--- config.mk ---
export PLATFORM = ihp-sg13g2
export DESIGN_NAME = falafel_resp_router
export DESIGN_NICKNAME = d
export VERILOG_FILES = /design/src/rtl/falafel_resp_router.sv
export SDC_FILE = /design/constraint.sdc
export NUM_CORES = 1
export LEC_CHECK = 0
export CORE_UTILIZATION = 50
export DETAILED_ROUTE_END_ITERATION = 10
export DONT_BUFFER_PORTS = 1
export PLACE_DENSITY = 0.68
export SETUP_SLACK_MARGIN = 0.4
export SYNTH_ARGS = -nofsm -noshare
export SYNTH_HDL_FRONTEND = slang
export SYNTH_SLANG_ARGS = --single-unit
--- constraint.sdc ---
create_clock -name clk_i -period 3.58 [get_ports clk_i]
set_input_delay 0.716 -clock clk_i [delete_from_list [all_inputs] [get_ports clk_i]]
set_output_delay 0.716 -clock clk_i [all_outputs]
set_load 0.05 [all_outputs]
--- src/rtl/falafel_resp_router.sv ---
// Pairs in-order core responses with pending message IDs and steers each tagged
// response into one of NUM_CHANNELS independent per-requester output FIFOs.
module falafel_resp_router #(
  parameter int DATA_W       = 64,
  parameter int MSG_ID_SIZE  = 8,
  parameter int NUM_CHANNELS = 2,
  parameter int CHAN_DEPTH   = 4,
  parameter int TAG_DEPTH    = 8
) (
  input  logic                                     clk_i,
  input  logic                                     rst_ni,
  input  logic                                     flush_i,
  input  logic                                     tag_val_i,
  output logic                                     tag_rdy_o,
  input  logic [MSG_ID_SIZE-1:0]                   tag_id_i,
  input  logic                                     in_val_i,
  output logic                                     in_rdy_o,
  input  logic [DATA_W-1:0]                        in_data_i,
  output logic [NUM_CHANNELS-1:0]                  out_val_o,
  input  logic [NUM_CHANNELS-1:0]                  out_rdy_i,
  output logic [NUM_CHANNELS-1:0][DATA_W-1:0]      out_data_o,
  output logic [NUM_CHANNELS-1:0][MSG_ID_SIZE-1:0] out_id_o,
  output logic [$clog2(TAG_DEPTH):0]               pending_o
);

  localparam int CHAN_W  = (NUM_CHANNELS > 1) ? $clog2(NUM_CHANNELS) : 1;
  localparam int TAG_AW  = $clog2(TAG_DEPTH);
  localparam int CHAN_AW = $clog2(CHAN_DEPTH);

  logic [MSG_ID_SIZE-1:0]  tag_mem [TAG_DEPTH];
  logic [TAG_AW-1:0]       tag_wptr, tag_rptr;
  logic [TAG_AW:0]         tag_cnt;
  logic                    tag_empty, tag_full, tag_push, tag_pop;
  logic [MSG_ID_SIZE-1:0]  tag_head;
  logic [CHAN_W-1:0]       sel;
  logic [NUM_CHANNELS-1:0] sel_oh, chan_full;
  logic                    in_accept;

  assign tag_empty = (tag_cnt == '0);
  assign tag_full  = (tag_cnt == (TAG_AW+1)'(TAG_DEPTH));
  assign tag_head  = tag_mem[tag_rptr];
  assign tag_rdy_o = !tag_full;
  assign tag_push  = tag_val_i && tag_rdy_o;
  assign pending_o = tag_cnt;

  generate
    if (NUM_CHANNELS == 1) begin : g_sel_single
      assign sel = '0;
    end else begin : g_sel_multi
      assign sel = tag_head[CHAN_W-1:0];
    end
  endgenerate

  always_comb begin
    sel_oh = '0;
    for (int c = 0; c < NUM_CHANNELS; c++) begin
      sel_oh[c] = (sel == CHAN_W'(c));
    end
  end

  // Only the channel addressed by the head tag can back-pressure the core.
  assign in_rdy_o  = !tag_empty && !(|(chan_full & sel_oh));
  assign in_accept = in_val_i && in_rdy_o;
  assign tag_pop   = in_accept;

  always_ff @(posedge clk_i or negedge rst_ni) begin
    if (!rst_ni) begin
      tag_wptr <= '0;
      tag_rptr <= '0;
      tag_cnt  <= '0;
    end else if (flush_i) begin
      tag_wptr <= '0;
      tag_rptr <= '0;
      tag_cnt  <= '0;
    end else begin
      if (tag_push) tag_wptr <= tag_wptr + 1'b1;
      if (tag_pop)  tag_rptr <= tag_rptr + 1'b1;
      if (tag_push && !tag_pop)      tag_cnt <= tag_cnt + 1'b1;
      else if (!tag_push && tag_pop) tag_cnt <= tag_cnt - 1'b1;
    end
  end

  always_ff @(posedge clk_i) begin
    if (tag_push) tag_mem[tag_wptr] <= tag_id_i;
  end

  generate
    for (genvar c = 0; c < NUM_CHANNELS; c++) begin : g_chan
      logic [DATA_W-1:0]      data_mem [CHAN_DEPTH];
      logic [MSG_ID_SIZE-1:0] id_mem   [CHAN_DEPTH];
      logic [CHAN_AW-1:0]     wptr, rptr;
      logic [CHAN_AW:0]       cnt;
      logic                   push, pop, val;

      assign val          = (cnt != '0);
      assign chan_full[c] = (cnt == (CHAN_AW+1)'(CHAN_DEPTH));
      assign push         = in_accept && sel_oh[c];
      assign pop          = val && out_rdy_i[c];
      assign out_val_o[c] = val;
      // Heads are gated so reset and empty channels present zeros.
      assign out_data_o[c] = val ? data_mem[rptr] : '0;
      assign out_id_o[c]   = val ? id_mem[rptr]   : '0;

      always_ff @(posedge clk_i or negedge rst_ni) begin
        if (!rst_ni) begin
          wptr <= '0;
          rptr <= '0;
          cnt  <= '0;
        end else if (flush_i) begin
          wptr <= '0;
          rptr <= '0;
          cnt  <= '0;
        end else begin
          if (push) wptr <= wptr + 1'b1;
          if (pop)  rptr <= rptr + 1'b1;
          if (push && !pop)      cnt <= cnt + 1'b1;
          else if (!push && pop) cnt <= cnt - 1'b1;
        end
      end

      always_ff @(posedge clk_i) begin
        if (push) begin
          data_mem[wptr] <= in_data_i;
          id_mem[wptr]   <= tag_head;
        end
      end
    end
  endgenerate

endmodule

==> reports/qor.csv, run 1 <==
stage,metric,value,unit
routing,post-route ant nets,0,
worst_setup_path,critical path data arrival time,1.94,ns
finish,share of layout cells above drive strength 1,5.20,%
logic_synthesis,Yosys warning count,1,
logic_synthesis,Post-Syn Area,0.0570,mm²
sta,final-report hold violation count,0,
floorplan,Core Area,0.112,mm²
sta,Layout Skew,0.0204,ns
clock_network,post-CTS resize count,0,
clock_network,setup bufs post-CTS,0,
placement,gp weighted congestion,0.496,
clock_network,clk root buf,buf_16,
sta,Slew Limit Fails,0,
sta,actual slew at the worst max-slew pin,0.674,ns
sta,max-fanout violation count,1,
floorplan,initial cell density of the core,50.8,%
worst_setup_path,Crit Path Class,register to primary output,
finish,Layout area overhead,13.0,%
global_route,global-route wire length before repair,148,mm
floorplan,I/O pins,231,
global_route,pin count of the biggest net entering global routing,30,
power,worst ir drop on vdd,7.88,mV
finish,"commonest non-fill, non-tap cells in the layout","664 x dfrbpq_1, 640 x tiehi, 613 x mux2_1",
placement,port bufs,0,
finish,Ant. Diodes,0,
sta,final setup fails,0,
worst_setup_path,Worst Setup End Kind,primary output,
clock_network,H-tree level count,4,
routing,total wire length,100,mm
floorplan,Die X,373,µm
routing,total number of vias,16600,
worst_setup_path,Max Fanout on Critical Path,8,
sta,maximum clock frequency,0.376,GHz
global_route,GRT overflow,0,
worst_setup_path,crit start category,register,
logic_synthesis,total of flip-flops plus latches after synthesis,664,
sta,RSZ-0062 raised after global routing,no,
run_status,failing checks,fanout limit,
power,P per Cell Area,420,mW/mm²
routing,Via density,6.06,
sta,minimum clock period,2.66,ns
logic_synthesis,Mapped Cells,2045,
finish,final net count,2817,
sta,worst rel slew slack,73.1,%
floorplan,site row count,88,
finish,"leading cell type in the layout, fill and taps excluded",dfrbpq_1,
routing,DR pass1 iterations,4,
routing,initial drt markers,669,
worst_hold_path,Min-Delay Path Class,register to register,
global_route,initial antenna violation count,0,
clock_network,total CTS buffers,100,
global_route,vias in the first global route,18600,
sta,Hold Slack,0.275,ns
logic_synthesis,post-synthesis sequential area ratio,57.1,%
clock_network,clock sinks,664,
routing,# DRC,0,
clock_network,CTS tree,done,
clock_network,CTS Buffer Depth,3,
worst_setup_path,"Req. time, crit path",2.86,ns
power,Pleak,3450,nW
run_status,status,"complete, but fails checks",
placement,HPWL after detailed placement,76.1,mm
sta,Total Neg Setup Slack,0,ns
logic_synthesis,Yosys cell types,37,
global_route,GRT Total Usage,9.32,%
floorplan,Die ar.,0.139,mm²
floorplan,num tapcells,0,
clock_network,Clock Latency Late Sink,0.35,ns
clock_network,Post-CTS Hold Buffers,0,
floorplan,Die H,373,µm
worst_setup_path,FF-to-FF setup slack,1.18,ns
clock_network,"Clk pin slew, worst setup/hold paths",0.02,ns
run,Max Cap Viol,0,
routing,wire per inst,36.4,µm
logic_synthesis,Synth Area per Inst,27.9,µm²
sta,crit share post-route,74.3,%
flip-flops by register name, summed over array words and instances, names as in the netlist:
register,flops
g_chan.data_mem,512
g_chan.id_mem,64
tag_mem,64
g_chan.cnt,6
g_chan.rptr,4
g_chan.wptr,4
pending_o,4
tag_rptr,3
tag_wptr,3
cell families after synthesis:
| family | after synthesis | share of synthesized area (%) |
|---|---|---|
| buffers and inverters | 255 | 6.87 |
| AO/OA/AOI/OAI | 66 | 1.16 |
| flip-flops | 664 | 57.1 |
| other | 1 | 0.0127 |
| XOR/XNOR | 12 | 0.306 |
| multiplexers | 775 | 30.3 |
| AND/OR/NAND/NOR | 272 | 4.29 |
Yosys cell counts:
cell / count / area, µm²
a21o_1: 11 / 140
a21oi_1: 17 / 154
a221oi_1: 3 / 43.5
a22oi_1: 2 / 21.7
and2_1: 159 / 1440
and3_1: 1 / 12.7
and4_1: 2 / 29.0
buf_1: 78 / 566
buf_16: 31 / 1410
buf_2: 41 / 372
buf_4: 78 / 1130
buf_8: 16 / 377
dfrbpq_1: 664 / 32500
inv_1: 10 / 54.4
inv_2: 1 / 7.26
mux2_1: 613 / 11100
mux2_2: 3 / 59.9
mux4_1: 159 / 6060
nand2_1: 36 / 261
nand2b_1: 11 / 99.8
nand2b_2: 1 / 14.5
nand3_1: 9 / 81.6
nand3b_1: 1 / 12.7
nand4_1: 5 / 54.4
nor2_1: 20 / 145
nor2b_1: 7 / 63.5
nor2b_2: 1 / 12.7
nor3_1: 4 / 36.3
nor3_2: 2 / 32.7
nor4_1: 2 / 21.8
o21ai_1: 33 / 299
or2_1: 6 / 54.4
or3_1: 4 / 50.8
or4_2: 1 / 16.3
tiehi: 1 / 7.26
xnor2_1: 8 / 116
xor2_1: 4 / 58.1
final timing paths:
| kind | from | to | depth (start not counted) |
|---|---|---|---|
| setup / recovery | g_chan[0].cnt[0] | out_data_o[35] | 6 |
| min in group asynchronous | rst_ni | g_chan[1].cnt[0] | 0 |
| max in group asynchronous | rst_ni | g_chan[0].rptr[1] | 0 |
| hold reg to reg | g_chan[0].id_mem[3][0] | g_chan[0].id_mem[3][0] | 1 |
| setup reg to reg | pending_o[1] | g_chan[1].data_mem[3][32] | 6 |
| hold / removal | g_chan[0].id_mem[3][0] | g_chan[0].id_mem[3][0] | 1 |
critical path: stages (launching register included):
cell and delay (ns):
dfrbpq_1 0.24, or3_1 0.27, buf_1 0.25, buf_1 0.19
buf_1 0.18, buf_1 0.18, and2_1 0.28
per-layer routing:
| metal | global-route usage [%] | vias to the layer above | wire length, µm |
|---|---|---|---|
| Metal4 | 0 | 6 | 772 |
| Metal5 | 0 | - | 12 |
| Metal2 | 22.0 | 7750 | 52600 |
| Metal1 | - | 8761 | - |
| Metal3 | 15.8 | 130 | 46600 |
where the power goes:
part	internal (mW)	switching, mW
clock	4.57	2.24
combinational	3.20	3.35
sequential	12.9	0.762
total	20.7	6.36
layout make-up:
| class | instances | area (µm²) |
|---|---|---|
| fill | 5345 | 47700 |
| sequential | 664 | 32500 |
| multi-input combinational | 1125 | 20500 |
| clock buffer | 113 | 5130 |
| tie | 640 | 4640 |
| timing repair buffer | 196 | 1470 |
| inverter | 11 | 61.7 |
through the flow:
| stage | instance area (µm²) | util, % | power (mW) | cells | setup slack [ns] |
|---|---|---|---|---|---|
| finish | 64300 | 57.4 | 27.0 | 2749 | 0.921 |
| global route | 64300 | 57.4 | 27.9 | 2749 | 0.678 |
| CTS | 64300 | 57.4 | 27.2 | 2749 | 0.816 |
| detailed placement | 59200 | 52.8 | 20.3 | 2636 | 0.999 |
| global placement | 59200 | 52.8 | 20.2 | 2636 | 1.06 |
| floorplan | 61600 | - | 19.3 | 2684 | 1.64 |
(Power assumes the default switching activity.)
==> inputs of run 2 (changes only) <==
==> constraint.sdc (replaced) <==
create_clock -name clk_i -period 2.65 [get_ports clk_i]
set_input_delay 0.53 -clock clk_i [delete_from_list [all_inputs] [get_ports clk_i]]
set_output_delay 0.53 -clock clk_i [all_outputs]
set_load 0.05 [all_outputs]
==> reports/qor.csv, run 2 (synthesis results as in run 1) <==
stage,metric,value,unit,change
run_status,status,"complete, but fails checks",,unchanged
run_status,failing checks,fanout limit,,unchanged
placement,port bufs,0,,unchanged
routing,post-route ant nets,0,,unchanged
power,Pleak,3410,nW,was 3450 nW
sta,Total Neg Setup Slack,0,ns,unchanged
finish,area of the multi-input gates,0.0205,mm²,about the same
sta,final setup fails,0,,unchanged
sta,worst rel slew slack,81.2,%,was 73.1%
clock_network,H-tree level count,4,,unchanged
finish,Largest Register,g_chan.data_mem,,unchanged
clock_network,CTS Buffer Depth,3,,unchanged
sta,minimum clock period,2.11,ns,
placement,HPWL after detailed placement,76.4,mm,was 76.1 mm
worst_setup_path,"Largest stage delay, worst path",0.38,ns,was 0.28 ns
worst_setup_path,worst-path cell chain,buf_8 -> buf_1 -> mux4_1 -> and2_1,,was or3_1 -> buf_1 -> buf_1 -> buf_1 -> buf_1 -> and2_1
floorplan,num tapcells,0,,unchanged
worst_setup_path,"Req. time, crit path",2.12,ns,was 2.86 ns
floorplan,initial cell density of the core,50.8,%,unchanged
sta,RSZ-0062 raised after global routing,no,,unchanged
clock_network,clock sinks,664,,unchanged
floorplan,Die X,373,µm,unchanged
routing,# DRC,0,,unchanged
global_route,global-route wire length before repair,151,mm,was 148 mm
finish,"commonest non-fill, non-tap cells in the layout","661 x dfrbpq_1, 640 x tiehi, 613 x mux2_1",,"was 664 x dfrbpq_1, 640 x tiehi, 613 x mux2_1"
sta,final-report hold violation count,0,,unchanged
clock_network,total CTS buffers,100,,unchanged
floorplan,Die H,373,µm,unchanged
global_route,pin count of the biggest net entering global routing,30,,unchanged
floorplan,Core Area,0.112,mm²,unchanged
routing,wire per inst,35.8,µm,was 36.4 µm
finish,Final Cell Area,0.0657,mm²,was 0.0643 mm²
global_route,GRT overflow,0,,unchanged
worst_setup_path,slowest CP cell,dfrbpq_1,,was and2_1
global_route,GRT Total Usage,9.46,%,was 9.32%
sta,max-fanout violation count,1,,unchanged
clock_network,Clock Latency Late Sink,0.35,ns,about the same
power,worst ir drop on vdd,7.39,mV,was 7.88 mV
finish,max reg flops,512,,unchanged
global_route,vias in the first global route,19100,,was 18600
worst_setup_path,crit start category,register,,unchanged
finish,fillers,5247,,was 5345
clock_network,CTS tree,done,,unchanged
power,P per Cell Area,568,mW/mm²,was 420 mW/mm²
placement,gp weighted congestion,0.495,,was 0.496
sta,Slew Limit Fails,0,,unchanged
sta,maximum clock frequency,0.474,GHz,
floorplan,I/O pins,231,,unchanged
worst_setup_path,Worst Setup End Kind,primary output,,unchanged
routing,total wire length,101,mm,was 100 mm
run,Max Cap Viol,0,,unchanged
routing,Via density,6.02,,was 6.06
routing,total number of vias,17000,,was 16600
placement,Placed Cells,2695,,was 2636
worst_setup_path,Crit Path Class,register to primary output,,unchanged
finish,biggest regs,"g_chan.data_mem (512), g_chan.id_mem (64), tag_mem (64)",,unchanged
worst_setup_path,critical path data arrival time,1.58,ns,was 1.94 ns
sta,actual slew at the worst max-slew pin,0.472,ns,was 0.674 ns
clock_network,"Clk pin slew, worst setup/hold paths",0.03,ns,was 0.02 ns
finish,Non-Filler Instances,2817,,was 2749
worst_hold_path,Min-Delay Path Class,input port to register,,was register to register
finish,Ant. Diodes,0,,unchanged
placement,Post-DP Area,0.0604,mm²,was 0.0592 mm²
worst_setup_path,Max Fanout on Critical Path,8,,unchanged
floorplan,Die ar.,0.139,mm²,unchanged
floorplan,site row count,88,,unchanged
routing,DR pass1 iterations,4,,unchanged
clock_network,Post-CTS Hold Buffers,0,,unchanged
finish,share of layout cells above drive strength 1,8.59,%,was 5.20%
finish,Layout area overhead,15.3,%,was 13.0%
finish,"leading cell type in the layout, fill and taps excluded",dfrbpq_1,,unchanged
routing,initial drt markers,613,,was 669
global_route,initial antenna violation count,0,,unchanged
finish,final net count,2885,,was 2817
sta,crit share post-route,79.6,%,
clock_network,clk root buf,buf_16,,unchanged
worst_setup_path,FF-to-FF setup slack,0.54,ns,was 1.18 ns
sta,Layout Skew,0.0101,ns,was 0.0204 ns
finish,register area,0.0325,mm²,about the same
## run 2: changes by cell type in the layout (fill, tap and decap cells not counted), moves of 3 or more
cell	delta
dfrbpq_2	+3
buf_4	+12
buf_1	-11
dfrbpq_1	-3
and2_2	+16
buf_2	+25
buf_8	+42
and2_1	-16
## run 2: critical path: cells and delay by family (launching register included)
| family | cells | cell delay [ns] |
|---|---|---|
| buffers and inverters | 2 | 0.43 |
| multiplexers | 1 | 0.17 |
| AND/OR/NAND/NOR | 1 | 0.25 |
| flip-flops | 1 | 0.38 |
## run 2: area by class of cell
cell class | count | area share, %
repair buffers | 264 | 4.24
flip-flops and latches | 664 | 49.5
clock buffers | 113 | 7.80
tie cells | 640 | 7.07
multi-input cells | 1125 | 31.3
inverters | 11 | 0.0939
## run 2: worst paths after layout
path,to,depth (start not counted),startpoint
min in group asynchronous,tag_wptr[2],0,rst_ni
max in group asynchronous,g_chan[1].rptr[1],0,rst_ni
max,out_data_o[92],4,g_chan[1].rptr[1]
max reg2reg,g_chan[0].data_mem[1][29],7,pending_o[1]
min,tag_wptr[0],1,flush_i
min reg2reg,g_chan[0].id_mem[2][0],1,g_chan[0].id_mem[2][0]
## run 2: per-layer routing
layer	vias up	routed length, µm	GRT usage (%)
Metal5	-	41	0
Metal4	6	376	0.0242
Metal3	94	47400	16.3
Metal2	7960	52900	22.0
Metal1	8896	-	-
## run 2: timing repair
item / 4_1_cts / 5_1_grt
cloned: 0 / 0
pin swaps: 0 / 1
resized for setup: 6 / 20
endpoints found under the setup margin: 104 / 42
setup buffers: 5 / 4
hold endpoints to repair: 0 / 0
## run 2: where the power goes
part | internal, mW | switching (mW) | total, mW
clock | 6.18 | 3.05 | 9.23
sequential | 17.4 | 1.02 | 18.4
combinational | 4.96 | 4.67 | 9.64
## run 2: per-stage QoR
stage | setup WS [ns] | total power [mW] | hold WS (ns) | util (%)
2_1_floorplan | 0.892 | 26.0 | 0.254 | -
3_3_place_gp | 0.574 | 27.9 | 0.266 | 53.9
3_5_place_dp | 0.494 | 28.1 | 0.265 | 53.9
4_1_cts | 0.403 | 37.4 | 0.206 | 58.5
5_1_grt | 0.406 | 38.6 | 0.194 | 58.6
6_report | 0.541 | 37.3 | 0.243 | 58.6
==> inputs of run 3 (changes only) <==
==> constraint.sdc (replaced) <==
create_clock -name clk_i -period 2.2 [get_ports clk_i]
set_input_delay 0.44 -clock clk_i [delete_from_list [all_inputs] [get_ports clk_i]]
set_output_delay 0.44 -clock clk_i [all_outputs]
set_load 0.05 [all_outputs]
==> reports/qor.csv, run 3 (synthesis results as in run 1) <==
stage,metric,value,unit,change
worst_setup_path,Worst Setup End Kind,primary output,,unchanged
finish,Ant. Diodes,0,,unchanged
clock_network,"Clk pin slew, worst setup/hold paths",0.03,ns,about the same
finish,Largest Register,g_chan.data_mem,,unchanged
clock_network,CTS tree,done,,unchanged
finish,share of layout cells above drive strength 1,16.3,%,was 8.59%
worst_hold_path,hold endpoint,tag_wptr[0],,unchanged
sta,Total Neg Setup Slack,0,ns,unchanged
finish,biggest regs,"g_chan.data_mem (512), g_chan.id_mem (64), tag_mem (64)",,unchanged
global_route,global-route wire length before repair,153,mm,was 151 mm
worst_setup_path,"Req. time, crit path",1.76,ns,was 2.12 ns
floorplan,Die H,373,µm,unchanged
clock_network,clock sinks,664,,unchanged
floorplan,Core Area,0.112,mm²,unchanged
placement,port bufs,0,,unchanged
sta,final-report hold violation count,0,,unchanged
sta,actual slew at the worst max-slew pin,0.429,ns,was 0.472 ns
finish,final net count,2993,,was 2885
routing,# DRC,0,,unchanged
power,Tot Pwr,47.7,mW,was 37.3 mW
clock_network,H-tree level count,4,,unchanged
power,worst ir drop on vdd,9.28,mV,was 7.39 mV
floorplan,I/O pins,231,,unchanged
worst_setup_path,Crit Path Class,register to primary output,,unchanged
finish,Final Cell Area,0.0695,mm²,was 0.0657 mm²
worst_hold_path,Min-Delay Path Class,input port to register,,unchanged
finish,fillers,4997,,was 5247
global_route,initial antenna violation count,0,,unchanged
finish,Layout area overhead,22.1,%,was 15.3%
worst_setup_path,FF-to-FF setup slack,0.41,ns,was 0.54 ns
clock_network,Clock Latency Late Sink,0.35,ns,about the same
sta,max-fanout violation count,1,,unchanged
routing,total wire length,103,mm,was 101 mm
power,P per Cell Area,685,mW/mm²,was 568 mW/mm²
clock_network,total CTS buffers,100,,unchanged
global_route,GRT Total Usage,9.55,%,was 9.46%
placement,HPWL after detailed placement,76.8,mm,was 76.4 mm
routing,Via density,5.90,,was 6.02
global_route,GRT overflow,0,,unchanged
floorplan,Die X,373,µm,unchanged
worst_hold_path,hold wc startpoint,flush_i,,unchanged
placement,Post-DP Area,0.0620,mm²,was 0.0604 mm²
worst_setup_path,crit start category,register,,unchanged
sta,Slew Limit Fails,0,,unchanged
worst_setup_path,Reg2Reg Depth,9,,was 7
floorplan,num tapcells,0,,unchanged
sta,Hold Slack,0.152,ns,was 0.243 ns
sta,Layout Skew,0.00641,ns,was 0.0101 ns
placement,gp weighted congestion,0.498,,was 0.495
sta,final setup fails,0,,unchanged
finish,max reg flops,512,,unchanged
run,Max Cap Viol,0,,unchanged
floorplan,site row count,88,,unchanged
worst_setup_path,r2r startpoint,tag_rptr[0],,was pending_o[1]
run_status,failing checks,fanout limit,,unchanged
clock_network,clk root buf,buf_16,,unchanged
sta,crit share post-route,86.2,%,
routing,post-route ant nets,0,,unchanged
finish,post-layout util,62.0,%,was 58.6%
sta,worst rel slew slack,82.9,%,was 81.2%
global_route,vias in the first global route,19300,,was 19100
sta,maximum clock frequency,0.527,GHz,
finish,"leading cell type in the layout, fill and taps excluded",dfrbpq_1,,unchanged
worst_hold_path,worst hold stages,1,,unchanged
finish,"commonest non-fill, non-tap cells in the layout","652 x dfrbpq_1, 640 x tiehi, 613 x mux2_1",,"was 661 x dfrbpq_1, 640 x tiehi, 613 x mux2_1"
worst_setup_path,Critical R2R Capture,g_chan[0].data_mem[0][36],,was g_chan[0].data_mem[1][29]
routing,DR pass1 iterations,4,,unchanged
run_status,status,"complete, but fails checks",,unchanged
routing,total number of vias,17200,,was 17000
sta,minimum clock period,1.90,ns,
worst_setup_path,critical path data arrival time,1.46,ns,was 1.58 ns
routing,wire per inst,35.1,µm,was 35.8 µm
sta,RSZ-0062 raised after global routing,yes,,was no
floorplan,initial cell density of the core,50.8,%,unchanged
clock_network,CTS Buffer Depth,3,,unchanged
routing,initial drt markers,642,,was 613
global_route,pin count of the biggest net entering global routing,30,,unchanged
floorplan,Die ar.,0.139,mm²,unchanged
worst_setup_path,Max Fanout on Critical Path,5,,was 8
power,Pleak,3290,nW,was 3410 nW
## run 3: cell types whose count changed in the layout (fill, tap and decap cells not counted), moves of 27 or more
cell / delta
buf_1: -61
and2_2: +55
buf_2: +27
and2_1: -55
buf_8: +92
buf_16: +33
## run 3: area by class of cell
class	count	area [µm²]	share of cell area (%)
inverters	11	65.3	0.0939
tie cells	640	4640	6.68
multi-input cells	1125	20700	29.7
flip-flops and latches	664	32600	46.8
clock buffers	113	5130	7.37
repair buffers	372	6500	9.35
## run 3: how the worst max path moves through the flow
| stage | from | end | slack (ns) | depth (start not counted) |
|---|---|---|---|---|
| 3_5_place_dp | in_val_i | g_chan[1].data_mem[0][13] | 0.25 | 6 |
| 4_1_cts | tag_rptr[0] | in_rdy_o | 0.23 | 6 |
| 6_report | tag_rptr[0] | in_rdy_o | 0.30 | 6 |
| 5_1_grt | tag_rptr[0] | in_rdy_o | 0.17 | 6 |
| 2_1_floorplan | tag_rptr[0] | in_rdy_o | 0.53 | 7 |
| 3_3_place_gp | in_val_i | g_chan[1].data_mem[0][14] | 0.34 | 6 |
## run 3: critical path: stages (launching register included)
cell and delay (ns):
dfrbpq_2 0.21, mux2_1 0.17, mux4_1 0.21, buf_2 0.10
a21o_1 0.11, a22oi_1 0.16, buf_8 0.15
## run 3: through the flow
| stage | std cells | setup slack, ns |
|---|---|---|
| after floorplan | 2684 | 0.532 |
| after global placement | 2770 | 0.337 |
| after detailed placement | 2770 | 0.246 |
| after CTS | 2907 | 0.228 |
| after global routing | 2925 | 0.168 |
| final | 2925 | 0.303 |
## run 3: layer usage
metal / global-route usage [%] / wire (µm) / vias to the layer above
Metal5: 0 / 77 / -
Metal2: 22.5 / 54400 / 8022
Metal3: 16.2 / 47300 / 108
Metal1: - / - / 9112
Metal4: 0 / 819 / 2
## run 3: power breakdown
group | total (mW) | switching, mW | internal (mW)
combinational | 14.4 | 6.10 | 8.27
sequential | 22.2 | 1.19 | 21.0
clock | 11.1 | 3.68 | 7.45
total | 47.7 | 11.0 | 36.7
## run 3: what timing repair did
action                                  in CTS  in global routing
pin swaps                                   17                 27
resized for setup                          208                103
endpoints found under the setup margin     199                476
hold buffers                                 0                  0
setup buffers                               24                 18
